--- config.mk ---
export PLATFORM = asap7
export DESIGN_NAME = serial_add_ctrl_flat
export DESIGN_NICKNAME = d
export VERILOG_FILES = /design/src/rtl/serial_add_ctrl_if.sv /design/src/rtl/serial_add_ctrl.sv /design/src/flat_wrapper.sv
export SDC_FILE = /design/constraint.sdc
export NUM_CORES = 1
export LEC_CHECK = 0
export BUFFER_PORTS_ARGS = -buffer_cell BUFx2_ASAP7_75t_R
export CORE_MARGIN = 3
export CORE_UTILIZATION = 58
export CORNER = TC
export CTS_BUF_LIST = BUFx4_ASAP7_75t_R BUFx8_ASAP7_75t_R
export DETAILED_ROUTE_END_ITERATION = 12
export PLACE_DENSITY = 0.9
export SLEW_MARGIN = 10
export SYNTH_ARGS = -nofsm -noshare
export SYNTH_HDL_FRONTEND = slang
export SYNTH_SLANG_ARGS = --single-unit
--- constraint.sdc ---
# times in ps, capacitances in fF
create_clock -name clk -period 255 [get_ports clk]
set_input_delay 25.5 -clock clk [delete_from_list [all_inputs] [get_ports clk]]
set_output_delay 25.5 -clock clk [all_outputs]
set_load 5 [all_outputs]
--- src/rtl/serial_add_ctrl_if.sv ---
// Handshake and data bundle for the bit-serial adder sequencer.
// The requester side (master) drives start/A/B/Cin and receives the result.
// The adder side (slave) owns busy/done/Sum/Cout.
// Optional feature macro: SERIAL_ADD_OVF_EN adds the signed-overflow flag V.
interface serial_add_ctrl_if #(
  parameter int N = 8
);
  logic         start;
  logic [N-1:0] A;
  logic [N-1:0] B;
  logic         Cin;
  logic         busy;
  logic         done;
  logic [N-1:0] Sum;
  logic         Cout;
`ifdef SERIAL_ADD_OVF_EN
  logic         V;

  modport master (output start, A, B, Cin, input busy, done, Sum, Cout, V);
  modport slave  (input start, A, B, Cin, output busy, done, Sum, Cout, V);
`else
  modport master (output start, A, B, Cin, input busy, done, Sum, Cout);
  modport slave  (input start, A, B, Cin, output busy, done, Sum, Cout);
`endif
endinterface

--- src/rtl/serial_add_ctrl.sv ---
// Bit-serial adder sequencer: one full-adder cell reused N times, LSB first.
// Operands are captured on an accepted start, one bit is processed per clock,
// and Sum/Cout are loaded together on the last bit, followed by a one-cycle
// done pulse. A start presented in the done cycle begins the next add at once.
// Optional feature macro: SERIAL_ADD_OVF_EN adds V, the two's-complement
// overflow flag (carry into MSB xor carry out of MSB), held with Sum.
module serial_add_ctrl #(
  parameter int N = 8
) (
  input  logic              clk,
  input  logic              reset,
  serial_add_ctrl_if.slave  bus
);

  localparam int CW = $clog2(N);

  typedef enum logic [1:0] {
    S_IDLE = 2'd0,
    S_RUN  = 2'd1,
    S_DONE = 2'd2
  } state_t;

  // One-bit full adder, split into its sum and carry halves.
  function automatic logic fa_sum(input logic a, input logic b, input logic c);
    return a ^ b ^ c;
  endfunction

  function automatic logic fa_carry(input logic a, input logic b, input logic c);
    return (a & b) | (c & (a ^ b));
  endfunction

  state_t         state_q, state_d;
  logic [N-1:0]   a_q, a_d;
  logic [N-1:0]   b_q, b_d;
  logic [N-2:0]   res_q, res_d;
  logic [N-1:0]   sum_q, sum_d;
  logic           c_q, c_d;
  logic           cout_q, cout_d;
  logic           busy_q, busy_d;
  logic           done_q, done_d;
  logic [CW-1:0]  cnt_q, cnt_d;
`ifdef SERIAL_ADD_OVF_EN
  logic           v_q, v_d;
`endif

  logic           bit_sum_s;
  logic           bit_carry_s;
  logic           last_bit_s;
  logic [N-1:0]   shifted_s;

  assign bit_sum_s   = fa_sum(a_q[0], b_q[0], c_q);
  assign bit_carry_s = fa_carry(a_q[0], b_q[0], c_q);
  assign last_bit_s  = (cnt_q == CW'(N - 1));
  // New bit enters at the top; the low bits of this word are the finished result
  // on the last step, so the result register only needs to keep N-1 bits.
  assign shifted_s   = {bit_sum_s, res_q};

  // Next-state, datapath and output-flag decode for the sequencer.
  always_comb begin
    state_d = state_q;
    a_d     = a_q;
    b_d     = b_q;
    res_d   = res_q;
    sum_d   = sum_q;
    c_d     = c_q;
    cout_d  = cout_q;
    cnt_d   = cnt_q;
    busy_d  = 1'b0;
    done_d  = 1'b0;
`ifdef SERIAL_ADD_OVF_EN
    v_d     = v_q;
`endif
    case (state_q)
      S_IDLE, S_DONE: begin
        if (bus.start) begin
          a_d     = bus.A;
          b_d     = bus.B;
          c_d     = bus.Cin;
          res_d   = '0;
          cnt_d   = '0;
          busy_d  = 1'b1;
          state_d = S_RUN;
        end else begin
          state_d = S_IDLE;
        end
      end
      S_RUN: begin
        a_d   = {1'b0, a_q[N-1:1]};
        b_d   = {1'b0, b_q[N-1:1]};
        c_d   = bit_carry_s;
        res_d = shifted_s[N-1:1];
        if (last_bit_s) begin
          sum_d   = shifted_s;
          cout_d  = bit_carry_s;
`ifdef SERIAL_ADD_OVF_EN
          // c_q is the carry into the MSB on this step.
          v_d     = c_q ^ bit_carry_s;
`endif
          cnt_d   = '0;
          done_d  = 1'b1;
          state_d = S_DONE;
        end else begin
          cnt_d   = cnt_q + CW'(1);
          busy_d  = 1'b1;
          state_d = S_RUN;
        end
      end
      default: begin
        state_d = S_IDLE;
      end
    endcase
  end

  // State and datapath registers; reset discards any add in progress.
  always_ff @(posedge clk) begin
    if (reset) begin
      state_q <= S_IDLE;
      a_q     <= '0;
      b_q     <= '0;
      res_q   <= '0;
      sum_q   <= '0;
      c_q     <= 1'b0;
      cout_q  <= 1'b0;
      cnt_q   <= '0;
      busy_q  <= 1'b0;
      done_q  <= 1'b0;
`ifdef SERIAL_ADD_OVF_EN
      v_q     <= 1'b0;
`endif
    end else begin
      state_q <= state_d;
      a_q     <= a_d;
      b_q     <= b_d;
      res_q   <= res_d;
      sum_q   <= sum_d;
      c_q     <= c_d;
      cout_q  <= cout_d;
      cnt_q   <= cnt_d;
      busy_q  <= busy_d;
      done_q  <= done_d;
`ifdef SERIAL_ADD_OVF_EN
      v_q     <= v_d;
`endif
    end
  end

  assign bus.busy = busy_q;
  assign bus.done = done_q;
  assign bus.Sum  = sum_q;
  assign bus.Cout = cout_q;
`ifdef SERIAL_ADD_OVF_EN
  assign bus.V    = v_q;
`endif

endmodule

--- src/flat_wrapper.sv ---
// flat-port wrapper written by rule: the top's interface ports become plain ports
module serial_add_ctrl_flat 
#(
  parameter int N = 8
)
  (clk, reset, bus_start, bus_A, bus_B, bus_Cin, bus_busy, bus_done, bus_Sum, bus_Cout);
  serial_add_ctrl_if #(.N(N)) bus_i ();
  input  logic clk;
  input  logic reset;
  input wire logic [$bits(bus_i.start)-1:0] bus_start;
  input wire logic [$bits(bus_i.A)-1:0] bus_A;
  input wire logic [$bits(bus_i.B)-1:0] bus_B;
  input wire logic [$bits(bus_i.Cin)-1:0] bus_Cin;
  output wire logic [$bits(bus_i.busy)-1:0] bus_busy;
  output wire logic [$bits(bus_i.done)-1:0] bus_done;
  output wire logic [$bits(bus_i.Sum)-1:0] bus_Sum;
  output wire logic [$bits(bus_i.Cout)-1:0] bus_Cout;
  assign bus_i.start = bus_start;
  assign bus_i.A = bus_A;
  assign bus_i.B = bus_B;
  assign bus_i.Cin = bus_Cin;
  assign bus_busy = bus_i.busy;
  assign bus_done = bus_i.done;
  assign bus_Sum = bus_i.Sum;
  assign bus_Cout = bus_i.Cout;
  serial_add_ctrl #(.N(N)) u_core (.clk(clk), .reset(reset), .bus(bus_i));
endmodule
--- asap7_excerpts/config.mk ---
# Excerpt of asap7/config.mk
# The design's config.mk overrides what is set with ?=.
export DONT_USE_CELLS          = *x1p*_ASAP7* *xp*_ASAP7*
export DONT_USE_CELLS          += SDF* ICG*
export MIN_ROUTING_LAYER       ?= M2
export MIN_CLK_ROUTING_LAYER   ?= M4
export MAX_ROUTING_LAYER       ?= M7
--- asap7_excerpts/tech.lef ---
# Excerpt of asap7/lef/asap7_tech_1x_201209.lef
LAYER M2
  TYPE ROUTING ;
  DIRECTION HORIZONTAL ;
  WIDTH 0.018 ;
  PITCH 0.045 0.036 ;
END M2
LAYER M3
  TYPE ROUTING ;
  DIRECTION VERTICAL ;
  PITCH 0.036 ;
  WIDTH 0.018 ;
END M3
LAYER M4
  TYPE ROUTING ;
  DIRECTION HORIZONTAL ;
  PITCH 0.048 ;
  WIDTH 0.024 ;
END M4
LAYER M5
  TYPE ROUTING ;
  DIRECTION VERTICAL ;
  PITCH 0.048 ;
  WIDTH 0.024 ;
END M5
LAYER M6
  TYPE ROUTING ;
  DIRECTION HORIZONTAL ;
  PITCH 0.064 ;
  WIDTH 0.032 ;
END M6
LAYER M7
  TYPE ROUTING ;
  DIRECTION VERTICAL ;
  PITCH 0.064 ;
  WIDTH 0.032 ;
  TYPE ROUTING ;
  DIRECTION VERTICAL ;
END M7
# Excerpt of asap7/lef/asap7sc7p5t_28_R_1x_220121a.lef
SITE asap7sc7p5t
  CLASS CORE ;
  SIZE 0.054 BY 0.270 ;
END asap7sc7p5t
--- asap7_excerpts/setRC.tcl ---
# Excerpt of asap7/setRC.tcl
# kohm/um and fF/um, for estimates until the routed wires are extracted.
set_layer_rc -layer M2 -resistance 4.62311E-02 -capacitance 1.84542E-01
set_layer_rc -layer M3 -resistance 3.63251E-02 -capacitance 1.53955E-01
set_layer_rc -layer M4 -resistance 2.03083E-02 -capacitance 1.89434E-01
set_layer_rc -layer M5 -resistance 1.93005E-02 -capacitance 1.71593E-01
set_layer_rc -layer M6 -resistance 1.18619E-02 -capacitance 1.76146E-01
set_layer_rc -layer M7 -resistance 1.25311E-02 -capacitance 1.47030E-01
set_wire_rc -signal -resistance 3.23151E-02 -capacitance 1.73323E-01
set_wire_rc -clock -resistance 5.13971E-02 -capacitance 1.44549E-01
--- asap7_excerpts/cells.lib ---
/* An excerpt, not the whole library; the values are those that the flow read. Cells: for some kinds
   of gate, the type with the most instances after synthesis of the first run. It also covers part
   of the worst setup path after synthesis of the first run. Some of that path's arcs have their
   delay table, with only the index points near the path's slews and loads. Of an arc's conditions,
   only those that set its delay on the path are kept. All files have the units and conditions of
   the first. Everything else is left out. */
/* asap7/lib/NLDM/asap7sc7p5t_AO_RVT_TT_nldm_211120.lib.gz */
library (asap7sc7p5t_AO_RVT_TT_nldm_211120) {
  delay_model : table_lookup;
  capacitive_load_unit (1,ff);
  leakage_power_unit : "1pW";
  time_unit : "1ps";
  voltage_unit : "1V";
  nom_temperature : 25;
  nom_voltage : 0.7;
  operating_conditions (PVT_0P7V_25C) {
    process : 1;
    temperature : 25;
    voltage : 0.7;
  }
  lu_table_template (delay_template_7x7_x1) {
    variable_1 : input_net_transition;
    variable_2 : total_output_net_capacitance;
  }
  cell (AO21x1_ASAP7_75t_R) {
    area : 0.08748;
    pin (Y) {
      direction : output;
      function : "(A1 * A2) + (B)";
      timing () {
        related_pin : "B";
        timing_sense : positive_unate;
        timing_type : combinational;
        when : "(!A1 * A2)";
        cell_fall (delay_template_7x7_x1) {
          index_1 ("10, 20, 40");
          index_2 ("0.72, 1.44");
          values ( \
            "22.0584, 25.1099", \
            "24.6174, 27.6486", \
            "28.9417, 32.0751" \
          );
        }
      }
    }
    pin (A1) {
      direction : input;
      capacitance : 0.556025;
    }
    pin (A2) {
      direction : input;
      capacitance : 0.57002;
    }
    pin (B) {
      direction : input;
      capacitance : 0.570737;
    }
  }
  cell (AO32x1_ASAP7_75t_R) {
    area : 0.11664;
    leakage_power () {
      value : 118.948;
    }
    pin (Y) {
      direction : output;
      function : "(A1 * A2 * A3) + (B1 * B2)";
    }
    pin (A1) {
      direction : input;
      capacitance : 0.502399;
    }
    pin (A2) {
      direction : input;
      capacitance : 0.416872;
    }
    pin (A3) {
      direction : input;
      capacitance : 0.465327;
    }
    pin (B1) {
      direction : input;
      capacitance : 0.443051;
    }
    pin (B2) {
      direction : input;
      capacitance : 0.401133;
    }
  }
}
/* asap7/lib/NLDM/asap7sc7p5t_INVBUF_RVT_TT_nldm_220122.lib.gz */
library (asap7sc7p5t_INVBUF_RVT_TT_nldm_211120) {
  lu_table_template (delay_template_7x7_x1) {
    variable_1 : input_net_transition;
    variable_2 : total_output_net_capacitance;
  }
  cell (BUFx6f_ASAP7_75t_R) {
    area : 0.1458;
    pin (Y) {
      direction : output;
      function : "A";
      timing () {
        related_pin : "A";
        timing_sense : positive_unate;
        timing_type : combinational;
        cell_fall (delay_template_7x7_x1) {
          index_1 ("5, 10, 20");
          index_2 ("5.76, 11.52, 23.04");
          values ( \
            "18.1043, 21.8641, 28.5753", \
            "19.9362, 23.7036, 30.4251", \
            "23.4789, 27.2467, 33.9522" \
          );
        }
      }
    }
    pin (A) {
      direction : input;
      capacitance : 1.20287;
    }
  }
  cell (INVx1_ASAP7_75t_R) {
    area : 0.04374;
    leakage_power () {
      value : 51.1588;
    }
    pin (Y) {
      direction : output;
      function : "!A";
    }
    pin (A) {
      direction : input;
      capacitance : 0.619928;
    }
  }
}
/* asap7/lib/NLDM/asap7sc7p5t_OA_RVT_TT_nldm_211120.lib.gz */
library (asap7sc7p5t_OA_RVT_TT_nldm_211120) {
  lu_table_template (delay_template_7x7_x1) {
    variable_1 : input_net_transition;
    variable_2 : total_output_net_capacitance;
  }
  cell (OA21x2_ASAP7_75t_R) {
    area : 0.10206;
    leakage_power () {
      value : 177.822;
    }
    pin (Y) {
      direction : output;
      function : "(A1 * B) + (A2 * B)";
    }
    pin (A1) {
      direction : input;
      capacitance : 0.554684;
    }
    pin (A2) {
      direction : input;
      capacitance : 0.584891;
    }
    pin (B) {
      direction : input;
      capacitance : 0.572654;
    }
  }
  cell (OAI22x1_ASAP7_75t_R) {
    area : 0.1458;
    pin (Y) {
      direction : output;
      function : "(!A1 * !A2) + (!B1 * !B2)";
      timing () {
        related_pin : "B1";
        timing_sense : negative_unate;
        timing_type : combinational;
        when : "(A1 * A2 * !B2)";
        cell_rise (delay_template_7x7_x1) {
          index_1 ("10, 20, 40");
          index_2 ("0.72, 1.44, 2.88");
          values ( \
            "13.4976, 16.3431, 21.9972", \
            "16.0716, 18.9829, 24.6691", \
            "20.0724, 23.5159, 29.8229" \
          );
        }
      }
    }
    pin (A1) {
      direction : input;
      capacitance : 1.07027;
    }
    pin (A2) {
      direction : input;
      capacitance : 1.2082;
    }
    pin (B1) {
      direction : input;
      capacitance : 0.978748;
    }
    pin (B2) {
      direction : input;
      capacitance : 1.12179;
    }
  }
}
/* asap7/lib/NLDM/asap7sc7p5t_SEQ_RVT_TT_nldm_220123.lib */
library (asap7sc7p5t_SEQ_RVT_TT_nldm_220123) {
  lu_table_template (delay_template_7x7) {
    variable_1 : input_net_transition;
    variable_2 : total_output_net_capacitance;
  }
  cell (DFFHQNx1_ASAP7_75t_R) {
    area : 0.2916;
    leakage_power () {
      value : 229.737;
    }
    pin (QN) {
      direction : output;
      function : "IQN";
      timing () {
        related_pin : "CLK";
        timing_sense : non_unate;
        timing_type : rising_edge;
        cell_fall (delay_template_7x7) {
          index_1 ("5, 10");
          index_2 ("1.44, 2.88");
          values ( \
            "50.6291, 58.9449", \
            "52.3665, 60.6831" \
          );
        }
      }
    }
    pin (CLK) {
      direction : input;
      capacitance : 0.474736;
    }
    pin (D) {
      direction : input;
      capacitance : 0.558822;
    }
    ff (IQN,IQNN) {
      clocked_on : "CLK";
      next_state : "!D";
    }
  }
}
/* asap7/lib/NLDM/asap7sc7p5t_SIMPLE_RVT_TT_nldm_211120.lib.gz */
library (asap7sc7p5t_SIMPLE_RVT_TT_nldm_211120) {
  lu_table_template (delay_template_7x7_x1) {
    variable_1 : input_net_transition;
    variable_2 : total_output_net_capacitance;
  }
  cell (AND2x2_ASAP7_75t_R) {
    area : 0.08748;
    pin (Y) {
      direction : output;
      function : "(A * B)";
      timing () {
        related_pin : "B";
        timing_sense : positive_unate;
        timing_type : combinational;
        cell_rise (delay_template_7x7_x1) {
          index_1 ("20, 40");
          index_2 ("1.44, 2.88");
          values ( \
            "24.0901, 27.6689", \
            "29.1856, 32.8519" \
          );
        }
      }
    }
    pin (A) {
      direction : input;
      capacitance : 0.483326;
    }
    pin (B) {
      direction : input;
      capacitance : 0.526322;
    }
  }
  cell (NOR2x1_ASAP7_75t_R) {
    area : 0.08748;
    leakage_power () {
      value : 82.0628;
    }
    pin (Y) {
      direction : output;
      function : "(!A * !B)";
    }
    pin (A) {
      direction : input;
      capacitance : 1.00136;
    }
    pin (B) {
      direction : input;
      capacitance : 1.01718;
    }
  }
}
After elaboration in Yosys (flattened, before gate mapping) --
Cells that the tools add are included. Widths: inputs -> output; s select.
Word-level totals: bits in registers 40, input port bits 20, output and inout bits 11
Operators by class: $add $sub $neg 1, equality and inequality tests 4, multiplexer cells 18, bitwise operators 6, reduce and logical (&&, ||, !) cells 6
Operators with widths (count):
- $pmux 8 s2 | 2
- $mux 8 | 2
- $pmux 7 s2 | 1
- $mux 7 | 1
- $mux 3 | 2
- $pmux 3 s2 | 1
- $mux 1 | 5
- $pmux 1 s2 | 2
- $pmux 2 s2 | 1
- $reduce_and 2->1 | 2
- $reduce_or 2->1 | 2
- $add 3x1->3 const B | 1
- $eq 3x3->1 const B | 1
- $and 1x1->1 | 2
- $eq 2x1->1 const B | 1
- $eq 2x2->1 const B | 1
- $logic_not 2->1 | 1
- $mux 2 | 1
- $ne 2x2->1 const B | 1
- $reduce_bool 2->1 | 1
- $xor 1x1->1 | 2
- $not 1->1 | 1
- $or 1x1->1 | 1

Longest topological paths before layout --
Gate-level depths: netlist of the first run.
depth in word-level cells 4, gate-level depth with buffers 6

Worst setup path before layout of the first run --
Ideal clock, no wire load.
path kind reg2reg, from reg u_core.state_q[0], to reg u_core.res_q[4], setup time 17.3 ps, data arrival time 196.4 ps, path slack 41.3 ps, cell stages (with the launch flop) 7, buffers on the path 2, period minus slack after synthesis 213.7 ps, cell sequence DFFHQNx1 > AND2x4 > AO21x1 > BUFx6f > BUFx6f > OAI22x1 > AND2x2
On the way: word-level cells in the longest chain between the ends 4, elaborated cells on any way between the ends 8, those cells by class eq/ne: 3; mux: 1; reduce/logical: 4
Ends and longest elaborated chain:
- start, declared | RTL line serial_add_ctrl.sv:32 | state_t state_q, state_d;
- start signal, assigned | RTL line serial_add_ctrl.sv:131 | state_q <= state_d;
- $eq 2x2->1 / $logic_not 2->1 (equally long branches) | RTL line serial_add_ctrl.sv:73 | case (state_q)
- $reduce_or 2->1 | RTL line serial_add_ctrl.sv:73
- $ne 2x2->1 (no source line) / $reduce_bool 2->1 (equally long branches)
- $reduce_and 2->1 (no source line)
- end signal, assigned | RTL line serial_add_ctrl.sv:134 | res_q <= res_d;
- end, declared | RTL line serial_add_ctrl.sv:35 | logic [N-2:0] res_q, res_d;
Parallel ways exist; a longest one is shown, timed or not. A chain may end at the register's enable or synchronous reset.

Cells and area after synthesis of the first run, for the excerpt's cell types --
Instances and area:
- DFFHQNx1 | count 39, total area 11.372 sq um
- INVx1 | count 32, total area 1.400 sq um
- OA21x2 | count 20, total area 2.041 sq um
- NOR2x1 | count 19, total area 1.662 sq um
- AO32x1 | count 15, total area 1.750 sq um
- AND2x2 | count 10, total area 0.875 sq um
- OAI22x1 | count 7, total area 1.021 sq um
- BUFx6f | count 5, total area 0.729 sq um
- AO21x1 | count 2, total area 0.175 sq um
- other types (12) | count 39, total area 3.893 sq um
- total | count 188, total area 24.917 sq um

Slew, load and delay along the worst setup path after synthesis of the first run --
Ideal clock, no wire load.
Start of the path: path kind reg2reg, launch clock arrival 0.0 ps
Arc by arc:
- DFFHQNx1 | pins CLK->QN, edge in and out rise->fall, input transition 0.0 ps, fanout 3, output load 2.75 fF, arc delay 56.4 ps, arrival at the output 56.4 ps
- AND2x4 | pins A->Y, edge in and out fall->fall, input transition 34.0 ps, fanout 10, output load 4.27 fF, arc delay 30.9 ps, arrival at the output 87.4 ps
- AO21x1 | pins B->Y, edge in and out fall->fall, input transition 12.6 ps, fanout 1, output load 1.20 fF, arc delay 24.8 ps, arrival at the output 112.1 ps
- BUFx6f | pins A->Y, edge in and out fall->fall, input transition 13.1 ps, fanout 9, output load 8.55 fF, arc delay 22.9 ps, arrival at the output 135.0 ps
- BUFx6f | pins A->Y, edge in and out fall->fall, input transition 14.4 ps, fanout 10, output load 9.90 fF, arc delay 24.2 ps, arrival at the output 159.2 ps
- OAI22x1 | pins B1->Y, edge in and out fall->rise, input transition 15.9 ps, fanout 1, output load 0.53 fF, arc delay 14.3 ps, arrival at the output 173.5 ps
- AND2x2 | pins B->Y, edge in and out rise->rise, input transition 24.2 ps, fanout 1, output load 0.56 fF, arc delay 23.0 ps, arrival at the output 196.4 ps
At the end point: data arrival time 196.4 ps, data required time 237.7 ps, path slack 41.3 ps

==> Flow_metrics.wiki, run 1 <==
{| class="wikitable"
! Metric !! Value
|-
| Drc violations || 0
|-
| Sinks on the clock net || 39
|-
| RePlAce Congestion || about 0.5
|-
| M4 WL post-DR || 65 µm
|-
| IO Pins || 31
|-
| Total routing resource utilization after global routing || 3.55%
|-
| RSZ-0062 raised after global routing || no
|-
| Vert. Die Dim || ~13 µm
|-
| Post-layout nets || 244
|-
| Leakage power summed over all cells || 25.9 nW
|-
| Cell-by-cell listing of the critical path || INVx2, BUFx3, BUFx2
|-
| Count of antenna diodes in the layout || 0
|-
| Number of nets still failing antenna checks after routing || 0
|-
| Post-Synthesis Cells || 188
|-
| Number of global-route vias before repair || between 1500 and 2000
|-
| Syn_area_per_cell || 0.133 µm²
|-
| Number of buffers inserted by port buffering || 30
|-
| Width of the chip || 12.6 µm
|-
| Ratio of routed vias to standard cells || a little over 6
|-
| Path type of the worst min-delay path || in2reg
|-
| Final hold viol count || 0
|-
| Post-route fraction of the period consumed by the critical path || a little over nine tenths
|-
| Number of levels in the clock H-tree || 2
|-
| Setup violations, final || 0
|-
| DIE AREA || 158 µm²
|-
| PD cells || about 12000 mW/mm²
|-
| Global-route wire length before repair || 730 µm
|-
| Total number of vias || 1669
|-
| Pins Over Slew Limit || 0
|-
| Family of cells with the greatest summed delay on the critical path || buffers and inverters
|-
| Fill cell instance count of the final layout || 206
|-
| Sum of net half-perimeters after detailed placement || roughly 350 µm
|-
| Number of iterations in the first detailed-routing pass || 2
|-
| Share of final-layout standard cells stronger than drive strength 1 || 41.1%
|-
| Final global-route overflow total || 0
|-
| Outcome || finished clean
|-
| Max-Slew Margin vs Limit || 68.5%
|-
| Required time of the critical path || 230 ps
|-
| Number of rows created at floorplan || 23
|-
| Wl on M2 || about 160 µm
|-
| Net Count, Synth || 209
|-
| Placeable core region || a little over 40 µm²
|-
| Crit-path slowest cell || DFFHQNx1
|-
| Inserted Clock Buffers || 5
|-
| Arrival time at the worst endpoint || 216 ps
|-
| Endpoint class of the critical path || output pin
|-
| Buffer levels on the longest clock path || 2
|-
| Least-Margin Pin Slew || 101 ps
|-
| Setup TNS || 0 ps
|-
| Post-Route Skew || 3.27 ps
|-
| Top library cells by usage in the layout, fill and taps aside || 39 x DFFHQNx1, 32 x INVx1, 32 x BUFx2, 20 x OA21x2, 19 x NOR2x1
|-
| Largest driver fanout on the critical path || 17
|-
| Buffer cell driving the clock tree root || BUFx4
|-
| DR WL/cell || 1.69 µm
|-
| Worst-skew pair later-pin latency || 56 ps
|-
| Area growth, synth to finish || 15.9%
|-
| Max IR drop VDD || 4450 µV
|-
| Flop and latch count out of synthesis || 39
|-
| Distinct cell type count of the synthesized netlist || 21
|-
| Post-route minimum period || 242 ps
|-
| First DRT Iteration DRCs || 49
|-
| Syn. warnings || 1
|-
| Crit start category || flip-flop
|-
| Pin count of the biggest net entering global routing || 21
|-
| Bufs and invs on worst path || 3
|-
| M3 WL || 197 µm
|-
| CTS tree || done
|-
| Initial core utilization || 61.9%
|-
| Post-synthesis instance area || between 20 and 25 µm²
|-
| FMAX || between 4000 and 5000 MHz
|-
| Sequential fraction of the synthesis area || 45.6%
|-
| Leading cell type in the layout, fill and taps excluded || DFFHQNx1
|-
| Max_cap viols || 0
|-
| Critical path start-end classification || reg2out
|-
| Internal reg-to-reg setup slack || between 30 and 40 ps
|-
| Overall power of the completed layout || 0.349 mW
|-
| Clock transition at the registers of the reported paths || 23 ps
|-
| Detailed Route WL || 456 µm
|-
| Longest individual stage delay on the worst path || 65 ps
|}
kinds of logic (layout without fill, tap and decap cells):
| kind of cell | after synthesis | count (layout) | share of synthesized area (%) |
|---|---|---|---|
| AND/OR/NAND/NOR | 45 | 45 | 16.3 |
| AO/OA/AOI/OAI | 57 | 57 | 26.1 |
| flip-flops | 39 | 39 | 45.6 |
| buffers and inverters | 46 | 82 | 11.1 |
| adder cells (fa/ha/maj) | 1 | 1 | 0.819 |
where the power goes:
part	internal (mW)	switching [mW]
Combinational	0.0229	0.0262
Sequential	0.189	0.00521
Clock	0.0456	0.0605
stage by stage:
stage	setup slack (ps)	hold slack, ps	cells	utilization [%]	cell area [µm²]
finish	13.4	5.50	270	71.8	28.9
global route	6.88	5.71	270	71.8	28.9
CTS	14.1	0.228	269	71.6	28.8
detailed placement	32.2	47.8	260	69.5	28.0
global placement	39.1	47.3	260	69.5	28.0
floorplan	41.3	22.7	188	-	24.9
path summary, 6_finish.rpt:
check / cells after the start / start / end
worst min register to register: 1 / u_core.cnt_q[2] / u_core.cnt_q[2]
worst min-delay path: 4 / bus_B[7] / u_core.b_q[7]
worst max register to register: 4 / u_core.b_q[0] / u_core.bus.Sum[7]
worst max-delay path: 3 / u_core.state_q[0] / bus_busy
layer usage:
layer	share of wire, %	vias to the layer above	GRT usage (%)
M1	-	693	-
M2	35	867	6.63
M3	43	85	6.04
M4	14	24	2.79
M5	7.7	0	2.19
M6	0	0	0
M7	0	-	0
layout make-up:
| cell class | count | area, µm² | area share, % |
|---|---|---|---|
| well taps | 46 | 1.34 | 4.64 |
| clock buffers | 6 | 0.612 | 2.12 |
| multi-input cells | 103 | 10.8 | 37.3 |
| clock inverters | 2 | 0.146 | 0.505 |
| inverters | 33 | 1.46 | 5.05 |
| flip-flops and latches | 39 | 11.4 | 39.4 |
| repair buffers | 41 | 3.18 | 11.0 |
cell usage after synthesis:
cell type / n / share of area (%)
NOR2x1: 19 / 6.7
AND3x1: 1 / 0.35
AO21x1: 2 / 0.70
BUFx6f: 5 / 2.9
AO32x1: 15 / 7.0
NAND2x2: 1 / 0.59
INVx1: 32 / 5.6
BUFx2: 8 / 2.3
OAI21x1: 1 / 0.47
OA211x2: 10 / 4.7
INVx2: 1 / 0.23
OA21x2: 20 / 8.2
AND2x2: 10 / 3.5
OAI22x1: 7 / 4.1
OR3x1: 1 / 0.35
NAND2x1: 11 / 3.9
AND2x4: 1 / 0.59
AOI21x1: 2 / 0.94
FAx1: 1 / 0.82
DFFHQNx1: 39 / 46
AND4x1: 1 / 0.41
state kept, by name (all words and copies together) (netlist names):
register,flops
u_core.a_q,8
u_core.bus.Cout,1
u_core.bus.Sum,8
u_core.cnt_q,3
u_core.res_q,7
u_core.bus.done,1
u_core.b_q,8
u_core.state_q,2
u_core.c_q,1
tightest hold or removal path: stages:
cell	delay, ps
BUFx2	15
NAND2x1	10
OA21x2	18
NOR2x1	8
repair_timing:
action | CTS | global route
endpoints found under the hold margin | 3 | 2
hold buffers | 1 | 1
setup buffers | 0 | 0
resized for setup | 0 | 0
(Power assumes the default switching activity.)
==> run 2, diff against run 1 <==
- CORE_ASPECT_RATIO: unset -> 0.5
- RECOVER_POWER: unset -> 100
==> Flow_metrics.wiki, run 2 (synthesis results as in run 1) <==
{| class="wikitable"
! Metric !! Value
|-
| Required time of the critical path || 299 ps (+70 ps)
|-
| Post-route fraction of the period consumed by the critical path || 96.4% (+1.6 points)
|-
| Crit start category || flip-flop
|-
| Buffer levels on the longest clock path || 2 (unchanged)
|-
| Setup TNS || 0 ps (unchanged)
|-
| Drc violations || 0 (unchanged)
|-
| Sinks on the clock net || 39 (unchanged)
|-
| Top library cells by usage in the layout, fill and taps aside || 39 x DFFHQNx1, 33 x BUFx2, 32 x INVx1, 20 x OA21x2, 19 x NOR2x1
|-
| Placed cell count || 243 (-6.5%)
|-
| Critical path start-end classification || reg2reg
|-
| RePlAce Congestion || 0.484 (-1.4%)
|-
| IO Pins || 31 (unchanged)
|-
| First DRT Iteration DRCs || 61 (+24%)
|-
| Sum of net half-perimeters after detailed placement || 328 µm (-4.9%)
|-
| Global-route wire length before repair || 702 µm (-3.8%)
|-
| CTS tree || done
|-
| DP Worst Slack || 30.0 ps (-2.20 ps)
|-
| Number of rows created at floorplan || 16 (-30%)
|-
| Fill cell instance count of the final layout || 222 (+7.8%)
|-
| Arrival time at the worst endpoint || 290 ps (+74 ps)
|-
| Area growth, synth to finish || 12.2%
|-
| Final hold viol count || 0 (unchanged)
|-
| FMAX || 4070 MHz (-1.7%)
|-
| Post-cts sizing count || 0 (unchanged)
|-
| Max_cap viols || 0 (unchanged)
|-
| Max IR drop VDD || 4110 µV (-7.7%)
|-
| Number of global-route vias before repair || 1585 (-1.4%)
|-
| Leakage power summed over all cells || 25.1 nW (-3.2%)
|-
| Clock transition at the registers of the reported paths || 22 ps (about the same)
|-
| RSZ-0062 raised after global routing || no
|-
| Final global-route overflow total || 0 (unchanged)
|-
| Wl on M2 || 160 µm (+1.3%)
|-
| Width of the chip || 15.3 µm (+22%)
|-
| DIE AREA || 162 µm² (+3.0%)
|-
| Post-route minimum period || 246 ps (+4.08 ps)
|-
| Total number of vias || 1607 (-3.7%)
|-
| Path type of the worst min-delay path || in2reg
|-
| Least-Margin Pin Slew || 116 ps (+14.9 ps)
|-
| Cell-by-cell listing of the critical path || AND2x2, AO21x1, BUFx2, OA21x2, NOR2x1
|-
| Outcome || finished clean
|-
| Inserted Clock Buffers || 5 (unchanged)
|-
| Crit-path slowest cell || DFFHQNx1
|-
| Number of iterations in the first detailed-routing pass || 4 (+2)
|-
| Setup violations, final || 0 (unchanged)
|-
| Count of antenna diodes in the layout || 0 (unchanged)
|-
| Pins Over Slew Limit || 0 (unchanged)
|-
| Combined area of the multi-input logic cells || 10.7 µm² (-1.1%)
|-
| Leading cell type in the layout, fill and taps excluded || DFFHQNx1
|-
| Placeable core region || 39.9 µm² (-0.87%)
|-
| M4 WL post-DR || 52 µm (-20%)
|-
| Pin count of the biggest net entering global routing || 37 (+76%)
|-
| Share of final-layout standard cells stronger than drive strength 1 || 39.5% (-1.5 points)
|-
| Number of levels in the clock H-tree || 2 (unchanged)
|-
| Post-layout nets || 240 (-1.6%)
|-
| Footprint of the flip-flops and latches || 11.4 µm² (unchanged)
|-
| Setup slack of the critical path after layout || 9.27 ps (-4.08 ps)
|-
| PD cells || 12500 mW/mm² (+3.0%)
|-
| DR WL/cell || 1.74 µm (+2.9%)
|-
| Non-Filler Instances || 252 (-6.7%)
|-
| Longest individual stage delay on the worst path || 61 ps (-3 ps)
|-
| Overall power of the completed layout || 0.348 mW (-0.37%)
|-
| Post-Route Skew || 2.83 ps (-0.439 ps)
|-
| Endpoint class of the critical path || flip-flop
|-
| Largest driver fanout on the critical path || 19 (+2)
|-
| Layout Utilization || 70.1% (-1.7 points)
|-
| Number of buffers inserted by port buffering || 30 (unchanged)
|-
| Vert. Die Dim || 10.6 µm (-15%)
|-
| Buffer cell driving the clock tree root || BUFx4
|-
| M3 WL || 181 µm (-8.1%)
|-
| Total routing resource utilization after global routing || 3.37% (-0.18 points)
|-
| Ratio of routed vias to standard cells || 6.38 (+3.2%)
|-
| Initial core utilization || 62.5% (+0.54 points)
|-
| Number of nets still failing antenna checks after routing || 0 (unchanged)
|-
| Buffer count from post-CTS setup fixing || 0 (unchanged)
|-
| Detailed Route WL || 438 µm (-3.9%)
|-
| Max-Slew Margin vs Limit || 63.9% (-4.6 points)
|-
| Worst-skew pair later-pin latency || 55 ps (about the same)
|}
run 2: cell count changes in the layout (fill, tap and decap cells not counted):
cell     before  now
BUFx4         6    7
BUFx6f        1    0
AND2x4        1    0
INVx3         2    0
INVx2         1    2
AND2x2       10   11
NAND2x1      11   12
NAND2x2       1    0
BUFx3         8    4
BUFx2        32   33
run 2: timing repair:
item | 4_1_cts | 5_1_grt
setup endpoints to repair | 0 | 0
endpoints found under the hold margin | 3 | 0
hold buffers | 1 | 0
run 2: metrics by stage:
stage	instance area (µm²)	hold WS [ps]
floorplan	24.9	22.7
global placement	27.3	47.5
detailed placement	27.3	47.7
CTS	28.1	1.02
global route	27.9	0.215
finish	27.9	1.93
run 2: layout make-up:
type	count	area share (%)
Clock buffer	7	2.56
Tap cell	32	3.34
Timing Repair Buffer	37	9.86
Multi-Input combinational cell	103	38.1
Sequential cell	39	40.7
Clock inverter	1	0.209
Inverter	33	5.22
run 2: path summary, 6_finish.rpt:
kind | start | end | slack, ps | depth (start not counted)
max | u_core.state_q[0] | u_core.a_q[7] | 9 | 5
min | reset | u_core.a_q[7] | 2 | 3
max reg2reg | u_core.state_q[0] | u_core.a_q[7] | 9 | 5
min reg2reg | u_core.b_q[7] | u_core.b_q[7] | 71 | 2
run 2: routing by layer:
metal	vias to the layer above	part of all wire [%]	GRT usage [%]
M6	0	0	0
M1	685	-	-
M3	75	41	5.62
M4	25	12	1.92
M7	-	0	0
M5	0	10	2.76
M2	822	37	6.50
run 2: where the power goes:
| group | internal [mW] | switching [mW] | total (mW) |
|---|---|---|---|
| sequential | 0.189 | 0.00516 | 0.194 |
| clock | 0.0503 | 0.0569 | 0.107 |
| combinational | 0.0212 | 0.0255 | 0.0467 |
| total | 0.261 | 0.0876 | 0.348 |
run 2: critical path: cells and delay by family, from the launching register on:
kind,cells,cell delay [ps]
buffers and inverters,1,44
and+or+nand+nor,2,57
DFF,1,61
AOI/OAI and AO/OA,2,70
